This run uses the ASAP7 PDK with modified .lib files. The gates' delay, capacitance and power values were changed, so the results differ from those of the original ASAP7. The other PDK files (.lef, .gds, wire RC) are unchanged.

`config.mk`:
```
export PLATFORM = asap7
export DESIGN_NAME = alu_pwr_seq_ctrl
export DESIGN_NICKNAME = d
export VERILOG_FILES = /design/src/rtl/alu_pmu_pkg.sv /design/src/rtl/pmu_delay_timer.sv /design/src/rtl/alu_pwr_seq_ctrl.sv
export SDC_FILE = /design/constraint.sdc
export NUM_CORES = 1
export LEC_CHECK = 0
export BUFFER_PORTS_ARGS = -buffer_cell BUFx2_ASAP7_75t_R
export CORE_MARGIN = 1
export CORE_UTILIZATION = 55
export CORNER = TC
export CTS_CLUSTER_SIZE = 25
export DETAILED_ROUTE_END_ITERATION = 7
export HOLD_SLACK_MARGIN = 6.0
export PLACE_DENSITY = 0.78
export SYNTH_ARGS = -nofsm -noshare
export SYNTH_HDL_FRONTEND = slang
export SYNTH_HIERARCHICAL = 1
export SYNTH_MINIMUM_KEEP_SIZE = 0
export SYNTH_SLANG_ARGS = --single-unit
export TC_NLDM_LIB_FILES = /design/modified/asap7sc7p5t_AO_RVT_TT_nldm_211120.lib /design/modified/asap7sc7p5t_INVBUF_RVT_TT_nldm_220122.lib /design/modified/asap7sc7p5t_OA_RVT_TT_nldm_211120.lib /design/modified/asap7sc7p5t_SIMPLE_RVT_TT_nldm_211120.lib /design/modified/asap7sc7p5t_SEQ_RVT_TT_nldm_220123.lib
```
`constraint.sdc`:
```
# times in ps, capacitances in fF
create_clock -name clk -period 565 [get_ports clk]
set_clock_uncertainty 10 [all_clocks]
set_input_delay 28.25 -clock clk [delete_from_list [all_inputs] [get_ports clk]]
set_output_delay 28.25 -clock clk [all_outputs]
set_load 2 [all_outputs]
```
`src/rtl/alu_pmu_pkg.sv`:
```
// Shared definitions for the PD_ALU power sequencer: state encoding, per-state
// control values, ALU opcodes and default delays.
package alu_pmu_pkg;

    localparam int unsigned STATE_W = 3;

    typedef enum logic [STATE_W-1:0] {
        ST_ON      = 3'd0,
        ST_DRAIN   = 3'd1,
        ST_ISO     = 3'd2,
        ST_SAVE    = 3'd3,
        ST_OFF     = 3'd4,
        ST_PWRUP   = 3'd5,
        ST_RESTORE = 3'd6
    } pwr_state_e;

    localparam logic [3:0] OP_MUL = 4'b1000;
    localparam logic [3:0] OP_DIV = 4'b1001;

    localparam int unsigned DEF_ISO_CYC      = 2;
    localparam int unsigned DEF_PWRUP_CYC    = 4;
    localparam int unsigned DEF_IDLE_TIMEOUT = 0;
    localparam int unsigned DEF_CNT_W        = 8;

    typedef struct packed {
        logic pwr_en;
        logic iso_en;
        logic save;
        logic restore;
        logic pwr_ready;
        logic sleep_ack;
    } pwr_ctrl_t;

    // Domain control values held while in a given state.
    function automatic pwr_ctrl_t ctrl_of(input pwr_state_e s);
        pwr_ctrl_t c;
        c = '0;
        case (s)
            ST_ON: begin
                c.pwr_en    = 1'b1;
                c.pwr_ready = 1'b1;
            end
            ST_DRAIN: c.pwr_en = 1'b1;
            ST_ISO, ST_PWRUP: begin
                c.pwr_en = 1'b1;
                c.iso_en = 1'b1;
            end
            ST_SAVE: begin
                c.pwr_en = 1'b1;
                c.iso_en = 1'b1;
                c.save   = 1'b1;
            end
            ST_OFF: begin
                c.iso_en    = 1'b1;
                c.sleep_ack = 1'b1;
            end
            ST_RESTORE: begin
                c.pwr_en  = 1'b1;
                c.iso_en  = 1'b1;
                c.restore = 1'b1;
            end
            default: c = '0;
        endcase
        return c;
    endfunction

endpackage

```
`src/rtl/pmu_delay_timer.sv`:
```
// Load/count/done counter timing the ISO and PWRUP dwell windows.
module pmu_delay_timer #(
    parameter int unsigned CNT_W = 8
) (
    input  logic             clk,
    input  logic             rst_n,
    input  logic             load,
    input  logic             en,
    input  logic [CNT_W-1:0] last_val,
    output logic             done_c
);

    logic [CNT_W-1:0] cnt_q;

    always_ff @(posedge clk or negedge rst_n) begin
        if (!rst_n) begin
            cnt_q <= '0;
        end else if (load) begin
            cnt_q <= '0;
        end else if (en) begin
            cnt_q <= cnt_q + CNT_W'(1);
        end
    end

    assign done_c = (cnt_q == last_val);

endmodule

```
`src/rtl/alu_pwr_seq_ctrl.sv`:
```
// PD_ALU power sequencer: drain, isolate, save, power off, and the reverse on
// wake; gates ALU starts and optionally auto-sleeps after an idle timeout.
module alu_pwr_seq_ctrl
    import alu_pmu_pkg::*;
#(
    parameter int unsigned ISO_CYC      = DEF_ISO_CYC,
    parameter int unsigned PWRUP_CYC    = DEF_PWRUP_CYC,
    parameter int unsigned IDLE_TIMEOUT = DEF_IDLE_TIMEOUT,
    parameter int unsigned CNT_W        = DEF_CNT_W
) (
    input  logic               clk,
    input  logic               rst_n,
    input  logic               sleep_req,
    input  logic               wake_req,
    input  logic               start_in,
    input  logic               alu_busy,
    output logic               alu_start,
    output logic               alu_pwr_en,
    output logic               iso_en,
    output logic               save,
    output logic               restore,
    output logic               pwr_ready,
    output logic               sleep_ack,
    output logic [STATE_W-1:0] pwr_state
);

    localparam logic [CNT_W-1:0] ISO_LAST   = CNT_W'(ISO_CYC - 1);
    localparam logic [CNT_W-1:0] PWRUP_LAST = CNT_W'(PWRUP_CYC - 1);
    localparam logic [CNT_W-1:0] IDLE_LIM   = CNT_W'(IDLE_TIMEOUT);
    localparam bit               IDLE_EN    = (IDLE_TIMEOUT != 0);

    pwr_state_e       state_q, state_d;
    pwr_ctrl_t        ctrl_q, ctrl_d;
    logic             load_c, count_en_c, delay_done_c, idle_hit_c;
    logic [CNT_W-1:0] delay_last_c;
    logic [CNT_W-1:0] idle_cnt_q;

    always_ff @(posedge clk or negedge rst_n) begin
        if (!rst_n) begin
            state_q <= ST_ON;
            ctrl_q  <= ctrl_of(ST_ON);
        end else begin
            state_q <= state_d;
            ctrl_q  <= ctrl_d;
        end
    end

    // Next state; control flops are loaded from the decode of the next state.
    always_comb begin
        state_d      = state_q;
        count_en_c   = 1'b0;
        delay_last_c = ISO_LAST;
        case (state_q)
            ST_ON: begin
                if (!wake_req && (sleep_req || idle_hit_c)) state_d = ST_DRAIN;
            end
            ST_DRAIN: begin
                if (wake_req)       state_d = ST_ON;
                else if (!alu_busy) state_d = ST_ISO;
            end
            ST_ISO: begin
                count_en_c = 1'b1;
                if (delay_done_c) state_d = ST_SAVE;
            end
            ST_SAVE:  state_d = ST_OFF;
            ST_OFF: begin
                if (wake_req) state_d = ST_PWRUP;
            end
            ST_PWRUP: begin
                count_en_c   = 1'b1;
                delay_last_c = PWRUP_LAST;
                if (delay_done_c) state_d = ST_RESTORE;
            end
            ST_RESTORE: state_d = ST_ON;
            default:    state_d = ST_ON;
        endcase
        ctrl_d = ctrl_of(state_d);
        load_c = ((state_d == ST_ISO)   && (state_q != ST_ISO)) ||
                 ((state_d == ST_PWRUP) && (state_q != ST_PWRUP));
    end

    pmu_delay_timer #(
        .CNT_W(CNT_W)
    ) u_delay (
        .clk      (clk),
        .rst_n    (rst_n),
        .load     (load_c),
        .en       (count_en_c),
        .last_val (delay_last_c),
        .done_c   (delay_done_c)
    );

    // Idle counter saturates at the timeout so the hit stays asserted.
    always_ff @(posedge clk or negedge rst_n) begin
        if (!rst_n) begin
            idle_cnt_q <= '0;
        end else if (!IDLE_EN || (state_q != ST_ON) || start_in || alu_busy) begin
            idle_cnt_q <= '0;
        end else if (idle_cnt_q != IDLE_LIM) begin
            idle_cnt_q <= idle_cnt_q + CNT_W'(1);
        end
    end

    assign idle_hit_c = IDLE_EN && (idle_cnt_q == IDLE_LIM);

    assign alu_start  = start_in && (state_q == ST_ON);
    assign alu_pwr_en = ctrl_q.pwr_en;
    assign iso_en     = ctrl_q.iso_en;
    assign save       = ctrl_q.save;
    assign restore    = ctrl_q.restore;
    assign pwr_ready  = ctrl_q.pwr_ready;
    assign sleep_ack  = ctrl_q.sleep_ack;
    assign pwr_state  = state_q;

endmodule

```
`asap7_excerpts/config.mk`:
```
# Some lines of asap7/config.mk
# The design's config.mk overrides what is set with ?=.
export DONT_USE_CELLS          = *x1p*_ASAP7* *xp*_ASAP7*
export DONT_USE_CELLS          += SDF* ICG*
export IO_PLACER_H             ?= M4
export IO_PLACER_V             ?= M5
export PLACE_DENSITY ?= 0.60
export MIN_ROUTING_LAYER       ?= M2
export MIN_CLK_ROUTING_LAYER   ?= M4
export MAX_ROUTING_LAYER       ?= M7
```
`asap7_excerpts/tech.lef`:
```
# Some lines of asap7/lef/asap7_tech_1x_201209.lef
LAYER M2
  TYPE ROUTING ;
  DIRECTION HORIZONTAL ;
  WIDTH 0.018 ;
  PITCH 0.045 0.036 ;
END M2
LAYER M3
  TYPE ROUTING ;
  DIRECTION VERTICAL ;
  PITCH 0.036 ;
  WIDTH 0.018 ;
END M3
LAYER M4
  TYPE ROUTING ;
  DIRECTION HORIZONTAL ;
  PITCH 0.048 ;
  WIDTH 0.024 ;
END M4
LAYER M5
  TYPE ROUTING ;
  DIRECTION VERTICAL ;
  PITCH 0.048 ;
  WIDTH 0.024 ;
END M5
LAYER M6
  TYPE ROUTING ;
  DIRECTION HORIZONTAL ;
  PITCH 0.064 ;
  WIDTH 0.032 ;
END M6
LAYER M7
  TYPE ROUTING ;
  DIRECTION VERTICAL ;
  PITCH 0.064 ;
  WIDTH 0.032 ;
  TYPE ROUTING ;
  DIRECTION VERTICAL ;
END M7
# Some lines of asap7/lef/asap7sc7p5t_28_R_1x_220121a.lef
SITE asap7sc7p5t
  CLASS CORE ;
  SIZE 0.054 BY 0.270 ;
END asap7sc7p5t
```
`asap7_excerpts/setRC.tcl`:
```
# Some lines of asap7/setRC.tcl
# Resistance in kohm and capacitance in fF, per um of wire. Final timing uses extracted values instead.
set_layer_rc -layer M2 -resistance 4.62311E-02 -capacitance 1.84542E-01
set_layer_rc -layer M3 -resistance 3.63251E-02 -capacitance 1.53955E-01
set_layer_rc -layer M4 -resistance 2.03083E-02 -capacitance 1.89434E-01
set_layer_rc -layer M5 -resistance 1.93005E-02 -capacitance 1.71593E-01
set_layer_rc -layer M6 -resistance 1.18619E-02 -capacitance 1.76146E-01
set_layer_rc -layer M7 -resistance 1.25311E-02 -capacitance 1.47030E-01
set_wire_rc -signal -resistance 3.23151E-02 -capacitance 1.73323E-01
set_wire_rc -clock -resistance 5.13971E-02 -capacitance 1.44549E-01
```
`asap7_excerpts/modified/cells.lib`:
```
/* Modified .lib (not the original ASAP7 values) */
/* An excerpt, not the whole library; the values are the modified ones that the flow read. Cells:
   for some kinds of gate, the type with the most total area after synthesis of the first run. Some
   cells of the worst setup path after layout of the first run are included. Delay tables are given
   for some arcs of that path, cut to the rows and columns near its slews and loads. Of an arc's
   conditions, only those that set its delay on the path are kept. The other tables are samples, cut
   to their first index points. All files have the units and conditions of the first. Everything
   else is left out. */
/* /design/modified/asap7sc7p5t_AO_RVT_TT_nldm_211120.lib (modified) */
library (asap7sc7p5t_AO_RVT_TT_nldm_211120) {
  delay_model : table_lookup;
  capacitive_load_unit (1,ff);
  leakage_power_unit : "1pW";
  time_unit : "1ps";
  voltage_unit : "1V";
  input_threshold_pct_fall : 50;
  input_threshold_pct_rise : 50;
  nom_voltage : 0.7;
  output_threshold_pct_fall : 50;
  output_threshold_pct_rise : 50;
  slew_lower_threshold_pct_fall : 10;
  slew_lower_threshold_pct_rise : 10;
  slew_upper_threshold_pct_fall : 90;
  slew_upper_threshold_pct_rise : 90;
  lu_table_template (delay_template_7x7_x1) {
    variable_1 : input_net_transition;
    variable_2 : total_output_net_capacitance;
  }
  cell (AO21x1_ASAP7_75t_R) {
    area : 0.08748;
    leakage_power () {
      value : 107.986;
    }
    pin (Y) {
      direction : output;
      function : "(A1 * A2) + (B)";
      max_capacitance : 46.08;
      timing () {
        related_pin : "B";
        timing_sense : positive_unate;
        timing_type : combinational;
        when : "(!A1 * A2)";
        cell_rise (delay_template_7x7_x1) {
          index_1 ("10, 20");
          index_2 ("1.44, 2.88");
          values ( \
            "11.1632, 14.6746", \
            "12.9499, 16.4684" \
          );
        }
      }
    }
    pin (A1) {
      direction : input;
      capacitance : 0.411459;
      rise_capacitance : 0.411459;
      fall_capacitance : 0.405134;
    }
    pin (A2) {
      direction : input;
      capacitance : 0.421815;
      rise_capacitance : 0.421815;
      fall_capacitance : 0.421511;
    }
    pin (B) {
      direction : input;
      capacitance : 0.422345;
      rise_capacitance : 0.417737;
      fall_capacitance : 0.422345;
    }
  }
}
/* /design/modified/asap7sc7p5t_INVBUF_RVT_TT_nldm_220122.lib (modified) */
library (asap7sc7p5t_INVBUF_RVT_TT_nldm_211120) {
  lu_table_template (delay_template_7x7_x1) {
    variable_1 : input_net_transition;
    variable_2 : total_output_net_capacitance;
  }
  cell (BUFx6f_ASAP7_75t_R) {
    area : 0.1458;
    leakage_power () {
      value : 212.821;
    }
    pin (Y) {
      direction : output;
      function : "A";
      max_capacitance : 184.32;
      timing () {
        related_pin : "A";
        timing_sense : positive_unate;
        timing_type : combinational;
        cell_rise (delay_template_7x7_x1) {
          index_1 ("5, 10");
          index_2 ("2.88, 5.76");
          values ( \
            "13.22, 15.3994", \
            "14.7779, 16.9528" \
          );
        }
      }
    }
    pin (A) {
      direction : input;
      capacitance : 0.902153;
      rise_capacitance : 0.901267;
      fall_capacitance : 0.902153;
    }
  }
  cell (INVx1_ASAP7_75t_R) {
    area : 0.04374;
    leakage_power () {
      value : 25.0678;
    }
    pin (Y) {
      direction : output;
      function : "!A";
      max_capacitance : 46.08;
    }
    pin (A) {
      direction : input;
      capacitance : 0.440149;
      rise_capacitance : 0.440149;
      fall_capacitance : 0.439949;
    }
  }
  cell (INVx8_ASAP7_75t_R) {
    area : 0.1458;
    pin (Y) {
      direction : output;
      function : "!A";
      max_capacitance : 368.64;
      timing () {
        related_pin : "A";
        timing_sense : negative_unate;
        timing_type : combinational;
        cell_fall (delay_template_7x7_x1) {
          index_1 ("80, 160, 320");
          index_2 ("5.76, 11.52");
          values ( \
            "11.4547, 15.9076", \
            "14.7799, 20.7677", \
            "18.5575, 26.8935" \
          );
        }
      }
    }
    pin (A) {
      direction : input;
      capacitance : 3.2735;
      rise_capacitance : 3.2735;
      fall_capacitance : 3.27159;
    }
  }
}
/* /design/modified/asap7sc7p5t_OA_RVT_TT_nldm_211120.lib (modified) */
library (asap7sc7p5t_OA_RVT_TT_nldm_211120) {
  lu_table_template (delay_template_7x7_x1) {
    variable_1 : input_net_transition;
    variable_2 : total_output_net_capacitance;
  }
  cell (OAI21x1_ASAP7_75t_R) {
    area : 0.11664;
    leakage_power () {
      value : 75.6459;
    }
    pin (Y) {
      direction : output;
      function : "(!A1 * !A2) + (!B)";
      max_capacitance : 46.08;
      timing () {
        related_pin : "A1";
        timing_sense : negative_unate;
        timing_type : combinational;
        cell_rise (delay_template_7x7_x1) {
          index_1 ("5, 10");
          index_2 ("0.72, 1.44");
          values ( \
            "5.7857, 7.38158", \
            "6.63522, 8.24712" \
          );
        }
      }
    }
    pin (A1) {
      direction : input;
      capacitance : 0.923292;
      rise_capacitance : 0.923292;
      fall_capacitance : 0.910552;
    }
    pin (A2) {
      direction : input;
      capacitance : 0.790573;
      rise_capacitance : 0.790573;
      fall_capacitance : 0.79051;
    }
    pin (B) {
      direction : input;
      capacitance : 1.03807;
      rise_capacitance : 1.0363;
      fall_capacitance : 1.03807;
    }
  }
}
/* /design/modified/asap7sc7p5t_SIMPLE_RVT_TT_nldm_211120.lib (modified) */
library (asap7sc7p5t_SIMPLE_RVT_TT_nldm_211120) {
  lu_table_template (delay_template_7x7_x1) {
    variable_1 : input_net_transition;
    variable_2 : total_output_net_capacitance;
  }
  power_lut_template (power_template_7x7_x1) {
    variable_1 : input_transition_time;
    variable_2 : total_output_net_capacitance;
  }
  cell (AND3x1_ASAP7_75t_R) {
    area : 0.08748;
    leakage_power () {
      value : 56.4256;
    }
    pin (Y) {
      direction : output;
      function : "(A * B * C)";
      max_capacitance : 46.08;
      internal_power () {
        related_pin : "C";
        rise_power (power_template_7x7_x1) {
          index_1 ("5, 10, 20");
          index_2 ("0.72, 1.44, 2.88");
          values ( \
            "0.0932653, 0.0973337, 0.101706", \
            "0.0901984, 0.0940803, 0.0984793", \
            "0.0856769, 0.089199, 0.0913841" \
          );
        }
      }
    }
    pin (A) {
      direction : input;
      capacitance : 0.548472;
      rise_capacitance : 0.547865;
      fall_capacitance : 0.548472;
    }
    pin (B) {
      direction : input;
      capacitance : 0.514304;
      rise_capacitance : 0.514304;
      fall_capacitance : 0.503224;
    }
    pin (C) {
      direction : input;
      capacitance : 0.51363;
      rise_capacitance : 0.51363;
      fall_capacitance : 0.501528;
    }
  }
  cell (AND4x1_ASAP7_75t_R) {
    area : 0.10206;
    pin (Y) {
      direction : output;
      function : "(A * B * C * D)";
      max_capacitance : 46.08;
      timing () {
        related_pin : "B";
        timing_sense : positive_unate;
        timing_type : combinational;
        cell_rise (delay_template_7x7_x1) {
          index_1 ("20, 40, 80");
          index_2 ("0.72, 1.44");
          values ( \
            "22.1846, 25.1275", \
            "25.3011, 28.2787", \
            "29.8493, 32.897" \
          );
        }
      }
    }
    pin (A) {
      direction : input;
      capacitance : 0.552997;
      rise_capacitance : 0.551921;
      fall_capacitance : 0.552997;
    }
    pin (B) {
      direction : input;
      capacitance : 0.513845;
      rise_capacitance : 0.513845;
      fall_capacitance : 0.503287;
    }
    pin (C) {
      direction : input;
      capacitance : 0.510853;
      rise_capacitance : 0.510853;
      fall_capacitance : 0.498564;
    }
    pin (D) {
      direction : input;
      capacitance : 0.528034;
      rise_capacitance : 0.528034;
      fall_capacitance : 0.515966;
    }
  }
  cell (NAND2x1_ASAP7_75t_R) {
    area : 0.08748;
    leakage_power () {
      value : 43.793;
    }
    pin (Y) {
      direction : output;
      function : "(!A) + (!B)";
      max_capacitance : 46.08;
      timing () {
        related_pin : "A";
        timing_sense : negative_unate;
        timing_type : combinational;
        cell_rise (delay_template_7x7_x1) {
          index_1 ("5, 10");
          index_2 ("0.72, 1.44, 2.88");
          values ( \
            "8.71676, 11.2067, 16.0632", \
            "10.1577, 12.7294, 17.5696" \
          );
        }
      }
    }
    pin (A) {
      direction : input;
      capacitance : 0.851557;
      rise_capacitance : 0.851557;
      fall_capacitance : 0.820415;
    }
    pin (B) {
      direction : input;
      capacitance : 0.851685;
      rise_capacitance : 0.850405;
      fall_capacitance : 0.851685;
    }
  }
  cell (NOR2x1_ASAP7_75t_R) {
    area : 0.08748;
    leakage_power () {
      value : 37.7489;
    }
    pin (Y) {
      direction : output;
      function : "(!A * !B)";
      max_capacitance : 46.08;
      timing () {
        related_pin : "A";
        timing_sense : negative_unate;
        timing_type : combinational;
        cell_rise (delay_template_7x7_x1) {
          index_1 ("5, 10");
          index_2 ("0.72, 1.44");
          values ( \
            "7.59685, 9.89336", \
            "8.8276, 11.1422" \
          );
        }
      }
    }
    pin (A) {
      direction : input;
      capacitance : 0.86117;
      rise_capacitance : 0.828819;
      fall_capacitance : 0.86117;
    }
    pin (B) {
      direction : input;
      capacitance : 0.874775;
      rise_capacitance : 0.874775;
      fall_capacitance : 0.872651;
    }
  }
  cell (OR2x2_ASAP7_75t_R) {
    area : 0.08748;
    pin (Y) {
      direction : output;
      function : "(A) + (B)";
      max_capacitance : 92.16;
      timing () {
        related_pin : "B";
        timing_sense : positive_unate;
        timing_type : combinational;
        cell_rise (delay_template_7x7_x1) {
          index_1 ("5, 10, 20");
          index_2 ("1.44, 2.88");
          values ( \
            "9.83565, 11.704", \
            "10.7701, 12.6712", \
            "12.6128, 14.4638" \
          );
        }
      }
    }
    pin (A) {
      direction : input;
      capacitance : 0.450978;
      rise_capacitance : 0.440958;
      fall_capacitance : 0.450978;
    }
    pin (B) {
      direction : input;
      capacitance : 0.46348;
      rise_capacitance : 0.46348;
      fall_capacitance : 0.462408;
    }
  }
  cell (OR3x1_ASAP7_75t_R) {
    area : 0.08748;
    leakage_power () {
      value : 46.4297;
    }
    pin (Y) {
      direction : output;
      function : "(A) + (B) + (C)";
      max_capacitance : 46.08;
    }
    pin (A) {
      direction : input;
      capacitance : 0.526443;
      rise_capacitance : 0.526443;
      fall_capacitance : 0.524577;
    }
    pin (B) {
      direction : input;
      capacitance : 0.492225;
      rise_capacitance : 0.482151;
      fall_capacitance : 0.492225;
    }
    pin (C) {
      direction : input;
      capacitance : 0.49248;
      rise_capacitance : 0.481466;
      fall_capacitance : 0.49248;
    }
  }
  cell (TIEHIx1_ASAP7_75t_R) {
    area : 0.04374;
    leakage_power () {
      value : 0.815455;
    }
    pin (H) {
      direction : output;
      function : "1";
    }
  }
  cell (XOR2x2_ASAP7_75t_R) {
    area : 0.16038;
    leakage_power () {
      value : 112.469;
    }
    pin (Y) {
      direction : output;
      function : "(A * !B) + (!A * B)";
      max_capacitance : 92.16;
      timing () {
        related_pin : "B";
        timing_sense : negative_unate;
        timing_type : combinational;
        when : "A";
        cell_rise (delay_template_7x7_x1) {
          index_1 ("5, 10, 20");
          index_2 ("1.44, 2.88, 5.76");
          values ( \
            "29.6064, 33.0556, 38.9844", \
            "31.1902, 34.6396, 40.5454", \
            "34.3429, 37.7918, 43.7152" \
          );
        }
      }
      internal_power () {
        related_pin : "B";
        when : "!A";
        rise_power (power_template_7x7_x1) {
          index_1 ("5, 10, 20");
          index_2 ("1.44, 2.88, 5.76");
          values ( \
            "0.16835, 0.173615, 0.180345", \
            "0.165968, 0.171523, 0.178347", \
            "0.163598, 0.168545, 0.172507" \
          );
        }
      }
    }
    pin (A) {
      direction : input;
      capacitance : 0.966879;
      rise_capacitance : 0.881104;
      fall_capacitance : 0.966879;
    }
    pin (B) {
      direction : input;
      capacitance : 1.02063;
      rise_capacitance : 1.02063;
      fall_capacitance : 1.01255;
    }
  }
}
/* /design/modified/asap7sc7p5t_SEQ_RVT_TT_nldm_220123.lib (modified) */
library (asap7sc7p5t_SEQ_RVT_TT_nldm_220123) {
  lu_table_template (delay_template_7x7) {
    variable_1 : input_net_transition;
    variable_2 : total_output_net_capacitance;
  }
  power_lut_template (passive_power_template_7x1) {
    variable_1 : input_transition_time;
  }
  cell (DFFASRHQNx1_ASAP7_75t_R) {
    area : 0.37908;
    leakage_power () {
      value : 147.163;
    }
    pin (QN) {
      direction : output;
      function : "IQN";
      max_capacitance : 46.08;
      timing () {
        related_pin : "CLK";
        timing_sense : non_unate;
        timing_type : rising_edge;
        cell_rise (delay_template_7x7) {
          index_1 ("20, 40");
          index_2 ("5.76, 11.52");
          values ( \
            "66.5156, 85.7118", \
            "70.9223, 90.0995" \
          );
        }
      }
    }
    pin (CLK) {
      direction : input;
      capacitance : 0.393464;
      rise_capacitance : 0.393464;
      fall_capacitance : 0.391932;
      internal_power () {
        when : "(!D * !RESETN * !SETN * !QN)";
        rise_power (passive_power_template_7x1) {
          index_1 ("5, 10, 20");
          values ( \
            "0.20026, 0.198081, 0.194421" \
          );
        }
      }
    }
    pin (D) {
      direction : input;
      capacitance : 0.477427;
      rise_capacitance : 0.477427;
      fall_capacitance : 0.474942;
    }
    pin (RESETN) {
      direction : input;
      capacitance : 0.628821;
      rise_capacitance : 0.628821;
      fall_capacitance : 0.626725;
    }
    pin (SETN) {
      direction : input;
      capacitance : 0.917532;
      rise_capacitance : 0.915654;
      fall_capacitance : 0.917532;
    }
    ff (IQN,IQNN) {
      clear : "!SETN";
      clocked_on : "CLK";
      next_state : "!D";
      preset : "!RESETN";
    }
  }
}
```
(results with the modified .lib)
; Cells and area after synthesis of the first run, for the excerpt's cell types
[synth_cell_usage]
columns = lib_cell, n, area_um2
row1 = DFFASRHQNx1, 17, 6.444
row2 = XOR2x2, 11, 1.764
row3 = AND3x1, 7, 0.612
row4 = AO21x1, 7, 0.612
row5 = NAND2x1, 7, 0.612
row6 = BUFx6f, 3, 0.437
row7 = INVx1, 8, 0.350
row8 = NOR2x1, 4, 0.350
row9 = OR3x1, 4, 0.350
row10 = AND4x1, 3, 0.306
row11 = OR2x2, 3, 0.262
row12 = OAI21x1, 2, 0.233
row13 = INVx8, 1, 0.146
row14 = TIEHIx1, 2, 0.087
row15 = types not in the excerpt (14), 23, 2.406
row16 = all cells, 102, 14.974

; Worst setup path after layout of the first run, arc by arc
; With extracted wires. A load is pins plus wire; the timer also models wire resistance, so a delay can differ from the table's value at that load.
[layout_launch]
path_kind = register to register
launch_clock_arrival_ps = 36.3
[layout_arcs]
columns = lib_cell, pins, edge_in_out, wire_delay_in_ps, in_slew_ps, fanout, load_fF, arc_delay_ps, out_arrival_ps
row1 = DFFASRHQNx1, CLK -> QN, rise -> rise, 0.0, 23.0, 10, 10.04, 80.2, 116.5
row2 = INVx8, A -> Y, rise -> fall, 2.6, 83.1, 4, 2.42, 8.9, 128.0
row3 = AND3x1, C -> Y, fall -> fall, 0.2, 11.1, 3, 2.61, 17.0, 145.2
row4 = XOR2x2, B -> Y, fall -> rise, 0.2, 15.8, 1, 0.52, 30.8, 176.2
row5 = AND5x1, E -> Y, rise -> rise, 0.0, 8.2, 3, 2.55, 34.1, 210.3
row6 = AND4x1, B -> Y, rise -> rise, 0.2, 22.7, 2, 1.18, 24.5, 235.0
row7 = AO21x1, B -> Y, rise -> rise, 0.1, 13.8, 2, 1.51, 12.0, 247.1
row8 = OR2x2, B -> Y, rise -> rise, 0.1, 10.6, 1, 0.60, 9.8, 256.9
[layout_path_end]
arrival_ps = 256.9
t_required_ps = 581.2
slack_ps = 324.2

(results with the modified .lib)
==> results.py, run 1 <==
metrics = {
    "status": {
        "outcome": "completed",
    },
    "synthesis": {
        "ys_warn_count": 33,
        "yosysSeqAreaShare_pct": 43.0,
        "mappedNetlistArea_sq_um": 15.0,
        "synth_top_cell_by_area": "DFFASRHQNx1",
        "synthArstFlopShare_pct": 100,
        "synth_area_leaders": "DFFASRHQNx1 43%, XOR2x2 12%, AND3x1 4.1%, AO21x1 4.1%, NAND2x1 4.1%",
        "synth-simple-area-share_pct": 26.1,
        "synth-compound-area-share_pct": 7.11,
        "synth_cell_type_count": 28,
        "synth_top_cell_area_share_pct": 43.0,
        "netlist_instances": 102,
        "synthXorXnorAreaFrac_pct": 11.8,
        "synth_comb_area_leader": "simple AND/OR/NAND/NOR gates",
        "synthAdderAreaFrac_pct": 0,
        "syn_avg_cell_area_sq_um": 0.147,
        "ys_ff_latch": 17,
        "synth_ff_type": "DFFASRHQNx1",
    },
    "finish": {
        "areaGrowthSynthToFinish_pct": 19.0,
        "drive_gt1_share_pct": 37.1,
        "fin_util_pct": 67.0,
        "regArea_sq_um": 6.44,
        "fin_nets": 147,
        "multi_input_area_sq_um": 6.74,
        "antennaDiodeCount": 0,
        "fill_cells": 144,
    },
    "sta": {
        "relSlewSlack_pct": 74.0,
        "max_freq_mhz": 4150,
        "drv_slew": 0,
        "period_share_pct": 42.6,
        "rsz0062_at_grt": "false",
        "hold_violations": 0,
        "setup_viol": 0,
        "fin_ws_ps": 324,
        "worst_pin_slew_ps": 83.1,
        "period_needed_ps": 241,
        "setup_tns_ps": 0,
    },
    "place": {
        "gp_congestion": 0.522,
        "dp_slack_ps": 329,
        "dp_hpwl_um": 167,
        "portBuffers": 15,
    },
    "clock_tree": {
        "clock_path_buffers": 2,
        "cts_tree": "done",
        "clk_latency_ps": 37,
        "cts_sinks": 17,
        "numCtsBuffers": 3,
        "clk_pin_slew_ps": 23,
        "htreeDepth": 1,
        "ctsResizeCount": 0,
        "clockRootBuffer": "BUFx2",
    },
    "routing": {
        "drcViolationCount": 0,
        "totalWireLength_um": 221,
        "wl_m4_um": 21,
        "wl_m3_um": 111,
        "wl_per_cell_um": 1.24,
        "antenna_left": 0,
        "firstDrtPassIters": 2,
        "dr.first_iter.drc_count": 34,
        "vias_per_cell": 5.42,
        "drt-m2-wl_um": 82,
        "via_count": 964,
    },
    "power_and_ir_drop": {
        "p_leak_nw": 6.52,
        "irDropWorstVdd_v": 0.00391,
        "p_per_area_mw_per_mm2": 7340,
    },
    "floorplanning": {
        "die_h_um": 7.22,
        "pin_count": 16,
        "fp.dieArea_sq_um": 52.1,
        "start_util_pct": 56.3,
        "dieWidth_um": 7.22,
        "core_sq_um": 26.6,
        "rows": 19,
    },
    "critical_path": {
        "critPathArrivalTime_ps": 257,
        "crit_fanout": 10,
        "endpoint_kind": "flip-flop",
        "critical-path-top-delay-family": "simple AND/OR/NAND/NOR gates",
        "slowest_stage": "DFFASRHQNx1",
        "crit_required_ps": 581,
        "crit_chain": "INVx8 -> AND3x1 -> XOR2x2 -> AND5x1 -> AND4x1 -> AO21x1 -> OR2x2",
        "crit_path_max_incr_delay_ps": 80,
        "cp-start-kind": "flip-flop",
        "critPathKind": "reg -> reg",
        "crit_buf_inv": 1,
    },
    "grt": {
        "grt_max_degree": 16,
        "grt_pass1_wl_um": 376,
        "grt_pass1_vias": 896,
        "overflow": 0,
        "grtUsageTotal_pct": 5.78,
    },
    "worst_hold_path": {
        "hold_path_class": "in -> async",
    },
    "flow_run": {
        "max_cap_violations": 0,
    },
}
==> through the flow <==
| step | std cells | total power, mW | hold WS, ps | area (sq um) |
|---|---|---|---|---|
| 2_1_floorplan | 123 | 0.115 | -2.82 | 15.9 |
| 3_3_place_gp | 168 | 0.115 | 30.0 | 17.1 |
| 3_5_place_dp | 168 | 0.116 | 30.2 | 17.1 |
| 4_1_cts | 178 | 0.131 | 13.3 | 17.8 |
| 5_1_grt | 178 | 0.137 | 11.7 | 17.8 |
| 6_report | 178 | 0.131 | 13.3 | 17.8 |
==> layer usage <==
| layer | up-vias | share of wire [%] | GRT usage [%] |
|---|---|---|---|
| M1 | 375 | - | - |
| M2 | 530 | 37 | 12.8 |
| M3 | 47 | 50 | 11.4 |
| M4 | 12 | 9.5 | 2.05 |
| M5 | 0 | 3.2 | 2.18 |
| M6 | 0 | 0 | 0 |
| M7 | - | 0 | 0 |
==> cells in the mapped netlist (2+ instances only) <==
cell type	instances
AND4x1	3
AND2x2	6
AND3x1	7
AND2x4	2
OR4x1	2
AO21x1	7
OR3x1	4
DFFASRHQNx1	17
NAND2x1	7
XOR2x2	11
INVx1	8
BUFx2	3
TIEHIx1	2
NOR2x1	4
OAI21x1	2
BUFx6f	3
OR2x2	3
==> registers in the layout, indices dropped and copies added (netlist names) <==
signal / count
pwr_ready: 1
pwr_state: 3
sleep_ack: 1
restore: 1
save: 1
u_delay/cnt_q: 8
iso_en: 1
alu_pwr_en: 1
==> cell usage in the layout, fill, tap and decap left out <==
cell type | netlist | final
OR2x2 | 3 | 3
OAI21x1 | 2 | 2
AND2x4 | 2 | 2
OA211x2 | 1 | 1
INVx2 | 1 | 1
NAND2x1 | 7 | 7
NOR2x1 | 4 | 4
OR3x1 | 4 | 4
AND2x2 | 6 | 6
AND4x1 | 3 | 3
AND5x1 | 1 | 1
OR4x1 | 2 | 2
BUFx2 | 3 | 25
OR5x1 | 1 | 1
NOR3x1 | 1 | 1
INVx1 | 8 | 8
AO21x1 | 7 | 7
INVx5 | 1 | 1
XOR2x2 | 11 | 11
DFFASRHQNx1 | 17 | 17
INVx8 | 1 | 1
OA21x2 | 1 | 1
AND3x1 | 7 | 7
TIEHIx1 | 2 | 18
TIELOx1 | 1 | 6
==> power breakdown <==
part           switching (mW)  total [mW]  internal, mW
Combinational          0.0300      0.0678        0.0378
Sequential             0.0156      0.0479        0.0323
Clock                 0.00928      0.0150       0.00571
==> cell type report <==
cell class | instances | area share (%)
Multi-Input combinational cell | 63 | 37.8
Sequential cell | 17 | 36.2
Timing Repair Buffer | 21 | 8.59
Tap cell | 38 | 6.22
Tie cell | 24 | 5.89
Inverter | 11 | 3.68
Clock buffer | 4 | 1.64
==> path summary, 6_finish.rpt <==
| check | endpoint | slack, ps | cells past startpoint | from |
|---|---|---|---|---|
| worst max-delay path | pwr_state[0] | 324 | 7 | pwr_state[0] |
| worst min-delay path | pwr_ready | 13 | 4 | rst_n |
| worst max register to register | pwr_state[0] | 324 | 7 | pwr_state[0] |
| worst min register to register | u_delay/cnt_q[4] | 48 | 2 | u_delay/cnt_q[4] |
| max in group asynchronous | pwr_state[0] | 481 | 5 | rst_n |
| min in group clk | sleep_ack | 15 | 4 | wake_req |
==> worst register-to-register path: cells and delay by family (launching register included) <==
kind                   cells  stage delay (ps)
XOR/XNOR                   1               31
buffers and inverters      1               12
AO/OA/AOI/OAI              1               12
AND/OR/NAND/NOR            4               86
flip-flops                 1               80
==> cells by family (layout without fill, tap and decap cells) <==
family,Yosys count,count (layout)
AND/OR/NAND/NOR,41,41
other,3,24
XOR/XNOR,11,11
AO/OA/AOI/OAI,11,11
flip-flops,17,17
buffers and inverters,19,36
==> repair_timing <==
action                                 4_1_cts  5_1_grt
setup buffers                                0        0
endpoints found under the hold margin       19        0
hold buffers                                 6        0
Note: power is estimated with default switching activity, not from simulation.
==> run 2, diff against run 1 <==
Clock period 565 ps to 240 ps, I/O delays scaled along.
(results with the modified .lib)
==> results.py, run 2 (same netlist as run 1, synthesis figures left out) <==
metrics = {
    "status": {
        "outcome": "completed",
    },
    "floorplanning": {
        "die_h_um": 7.22,
        "start_util_pct": 56.3,
        "fp.dieArea_sq_um": 52.1,
        "dieWidth_um": 7.22,
        "pin_count": 16,
        "core_sq_um": 26.6,
        "rows": 19,
    },
    "critical_path": {
        "crit_buf_inv": 2,
        "critPathArrivalTime_ps": 245,
        "crit_path_max_incr_delay_ps": 70,
        "crit_chain": "BUFx3 -> AND2x2 -> AO21x1 -> INVx1 -> OR5x1 -> XOR2x2 -> AND2x4",
        "crit_fanout": 6,
        "critical-path-top-delay-family": "flip-flops",
        "cp-start-kind": "flip-flop",
        "slowest_stage": "DFFASRHQNx1",
        "endpoint_kind": "flip-flop",
        "crit_required_ps": 255,
        "critPathKind": "reg -> reg",
    },
    "finish": {
        "largest_reg_flops": 8,
        "fin_nets": 154,
        "final_common_cell": "BUFx2",
        "fin_cells": 185,
        "fill_cells": 142,
        "largest-register": "u_delay/cnt_q",
        "areaGrowthSynthToFinish_pct": 22.8,
        "layout_common_cells": "28 x BUFx2, 18 x TIEHIx1, 17 x DFFASRHQNx1",
        "drive_gt1_share_pct": 40.1,
        "antennaDiodeCount": 0,
        "design_area_sq_um": 18.4,
        "fin_util_pct": 69.1,
    },
    "clock_tree": {
        "cts_sinks": 17,
        "clockRootBuffer": "BUFx2",
        "numCtsBuffers": 3,
        "cts_setup_buffers": 0,
        "clock_path_buffers": 2,
        "clk_latency_ps": 37,
        "ctsResizeCount": 0,
        "clk_pin_slew_ps": 23,
        "cts_hold_buf": 9,
        "cts_tree": "done",
        "htreeDepth": 1,
    },
    "routing": {
        "vias_per_cell": 5.31,
        "via_count": 983,
        "dr.first_iter.drc_count": 21,
        "firstDrtPassIters": 2,
        "wl_per_cell_um": 1.24,
        "drcViolationCount": 0,
        "antenna_left": 0,
        "totalWireLength_um": 229,
    },
    "sta": {
        "hold_violations": 0,
        "whs_ps": 8.82,
        "drv_slew": 0,
        "period_needed_ps": 231,
        "setup_tns_ps": 0,
        "fin_ws_ps": 9.48,
        "rsz0062_at_grt": "false",
        "relSlewSlack_pct": 81.4,
        "worst_pin_slew_ps": 59.7,
        "period_share_pct": 96.1,
        "max_freq_mhz": 4340,
        "setup_viol": 0,
    },
    "place": {
        "portBuffers": 15,
        "gp_congestion": 0.496,
        "dp_hpwl_um": 175,
        "dp_slack_ps": 13.8,
        "dp_cells": 172,
        "dpl_cell_area_sq_um": 17.4,
    },
    "power_and_ir_drop": {
        "irDropWorstVdd_v": 0.0103,
        "p_per_area_mw_per_mm2": 17500,
        "p_leak_nw": 6.91,
        "p_total_uw": 322,
    },
    "grt": {
        "grtUsageTotal_pct": 6.00,
        "grt_pass1_wl_um": 392,
        "grt_pass1_vias": 935,
        "overflow": 0,
        "grt_max_degree": 18,
    },
    "flow_run": {
        "max_cap_violations": 0,
    },
    "worst_hold_path": {
        "hold_path_class": "in -> reg",
    },
}
==> run 2: layout make-up <==
cell class,instances,area [sq um],area share (%)
Timing Repair Buffer,28,2.10,11.4
Tie cell,24,1.05,5.71
Tap cell,38,1.11,6.03
Multi-Input combinational cell,63,6.74,36.6
Clock buffer,4,0.292,1.59
Sequential cell,17,6.44,35.1
Inverter,11,0.656,3.57
==> run 2: worst paths after layout <==
check	start	end	slack, ps	cells past startpoint
worst max-delay path	pwr_state[0]	u_delay/cnt_q[7]	9	7
worst min-delay path	wake_req	iso_en	9	4
worst max register to register	pwr_state[0]	u_delay/cnt_q[7]	9	7
worst min register to register	u_delay/cnt_q[4]	u_delay/cnt_q[4]	49	2
max in group asynchronous	rst_n	pwr_ready	177	4
min in group asynchronous	rst_n	u_delay/cnt_q[6]	11	4
==> run 2: report_power, final <==
part / switching (mW) / internal [mW] / total (mW)
registers: 0.0233 / 0.0760 / 0.0993
logic: 0.0876 / 0.0992 / 0.187
clock network: 0.0224 / 0.0134 / 0.0359
==> run 2: per-layer routing <==
| metal | up-vias | GRT usage, % | wire length [um] |
|---|---|---|---|
| M4 | 12 | 2.13 | 25 |
| M6 | 0 | 0 | 0 |
| M7 | - | 0 | 0 |
| M1 | 389 | - | - |
| M2 | 531 | 12.5 | 78 |
| M5 | 0 | 2.26 | 7 |
| M3 | 51 | 12.5 | 118 |
==> run 2: worst min-delay path, delay by kind of cell <==
family / cells / cell delay, ps
buf+inv: 2 / 30
compound gates: 1 / 14
simple gates: 1 / 13
==> run 3, diff against run 2 <==
Settings changed: CTS_CLUSTER_SIZE 25 to default, PLACE_DENSITY 0.78 to 0.88.
(results with the modified .lib)
==> results.py, run 3 (same netlist as run 1, synthesis figures left out) <==
metrics = {
    "sta": {
        "setup_tns_ps": 0,
        "whs_ps": 8.46,
        "worst_pin_slew_ps": 62.4,
        "max_freq_mhz": 4270,
        "hold_violations": 0,
        "rsz0062_at_grt": "false",
        "period_share_pct": 97.7,
        "setup_viol": 0,
        "drv_slew": 0,
        "period_needed_ps": 234,
        "fin_ws_ps": 5.56,
        "relSlewSlack_pct": 80.5,
    },
    "finish": {
        "fin_util_pct": 68.9,
        "antennaDiodeCount": 0,
        "largest-register": "u_delay/cnt_q",
        "design_area_sq_um": 18.3,
        "final_common_cell": "BUFx2",
        "layout_common_cells": "26 x BUFx2, 18 x TIEHIx1, 17 x DFFASRHQNx1",
        "fin_cells": 184,
        "fill_cells": 137,
        "drive_gt1_share_pct": 39.7,
        "fin_nets": 153,
        "areaGrowthSynthToFinish_pct": 22.3,
        "largest_reg_flops": 8,
    },
    "status": {
        "outcome": "completed",
    },
    "critical_path": {
        "cp-start-kind": "flip-flop",
        "r2r-end": "u_delay/cnt_q[7]",
        "r2r-start": "pwr_state[0]",
        "critPathArrivalTime_ps": 250,
        "crit_required_ps": 255,
        "crit_fanout": 6,
        "endpoint_kind": "flip-flop",
        "crit_path_max_incr_delay_ps": 72,
        "ff2ff_path_depth": 7,
        "ff2ff_setup_slack_ps": 6,
        "crit_chain": "BUFx3 -> AND2x2 -> AO21x1 -> INVx1 -> OR5x1 -> XOR2x2 -> AND2x4",
        "slowest_stage": "DFFASRHQNx1",
        "critPathKind": "reg -> reg",
    },
    "worst_hold_path": {
        "hold_path_class": "in -> reg",
        "hp-start": "wake_req",
        "hold-path-endpoint": "iso_en",
        "hold_depth": 4,
    },
    "clock_tree": {
        "clk_pin_slew_ps": 26,
        "cts_tree": "done",
        "htreeDepth": 1,
        "cts_setup_buffers": 0,
        "cts_sinks": 17,
        "numCtsBuffers": 3,
        "clk_latency_ps": 39,
        "clockRootBuffer": "BUFx2",
        "clock_path_buffers": 2,
        "ctsResizeCount": 0,
    },
    "power_and_ir_drop": {
        "p_leak_nw": 6.88,
        "p_per_area_mw_per_mm2": 17600,
        "p_total_uw": 323,
        "irDropWorstVdd_v": 0.00773,
    },
    "routing": {
        "totalWireLength_um": 246,
        "antenna_left": 0,
        "vias_per_cell": 5.34,
        "via_count": 982,
        "firstDrtPassIters": 2,
        "dr.first_iter.drc_count": 26,
        "drcViolationCount": 0,
        "wl_per_cell_um": 1.34,
    },
    "grt": {
        "grt_pass1_wl_um": 418,
        "grt_max_degree": 18,
        "grtUsageTotal_pct": 6.48,
        "overflow": 0,
        "grt_pass1_vias": 970,
    },
    "floorplanning": {
        "die_h_um": 7.22,
        "rows": 19,
        "core_sq_um": 26.6,
        "start_util_pct": 56.3,
        "fp.dieArea_sq_um": 52.1,
        "dieWidth_um": 7.22,
        "pin_count": 16,
    },
    "place": {
        "gp_congestion": 0.501,
        "dp_cells": 172,
        "dp_hpwl_um": 187,
        "dp_slack_ps": 11.6,
        "portBuffers": 15,
        "dpl_cell_area_sq_um": 17.4,
    },
    "flow_run": {
        "max_cap_violations": 0,
    },
}
run 3: cell types whose count changed in the layout (fill, tap and decap cells not counted), sizes merged:
| cell | before | now |
|---|---|---|
| BUF | 32 | 30 |
| INV | 11 | 12 |
run 3: final cells by class:
type,count,area [sq um],share of cell area [%]
clock buffer,3,0.219,1.19
clock inverter,1,0.0729,0.398
inverter,11,0.656,3.58
multi-input combinational,63,6.74,36.8
sequential,17,6.44,35.2
tap,38,1.11,6.05
tie,24,1.05,5.73
timing repair buffer,27,2.03,11.1
run 3: metal layers:
| layer | vias to the layer above | routed length (um) | global-route usage (%) | share of wire (%) |
|---|---|---|---|---|
| M7 | - | 0 | 0 | 0 |
| M6 | 0 | 0 | 0 | 0 |
| M5 | 0 | 11 | 3.60 | 4.5 |
| M4 | 13 | 20 | 0.902 | 8.1 |
| M3 | 57 | 139 | 14.4 | 57 |
| M2 | 525 | 75 | 12.6 | 30 |
| M1 | 387 | - | - | - |
run 3: report_power, final:
part	total, mW	leakage, nW	switching (mW)	internal [mW]
sequential	0.102	1.34	0.0261	0.0760
clock	0.0363	0.144	0.0242	0.0120
combinational	0.184	5.39	0.0863	0.0979
total	0.323	6.88	0.137	0.186
run 3: worst max-delay path by stage:
| stage | depth (start not counted) | slack (ps) | startpoint | end |
|---|---|---|---|---|
| after global placement | 7 | 15 | pwr_state[0] | u_delay/cnt_q[7] |
| after global routing | 7 | 2 | pwr_state[0] | u_delay/cnt_q[7] |
| final | 7 | 6 | pwr_state[0] | u_delay/cnt_q[7] |
| after detailed placement | 7 | 12 | pwr_state[0] | u_delay/cnt_q[7] |
| after CTS | 7 | 8 | pwr_state[0] | u_delay/cnt_q[7] |
| after floorplan | 10 | 10 | pwr_state[0] | u_delay/cnt_q[7] |
run 3: critical path, delay by kind of cell (launching register included):
family | cells | cell delay (ps)
flops | 1 | 72
simple gates | 3 | 55
compound gates | 1 | 13
buf+inv | 2 | 41
xor+xnor | 1 | 30
run 3: what timing repair did:
action,CTS,global route
hold buffers,8,0
setup endpoints to repair,0,0
hold endpoints to repair,23,0
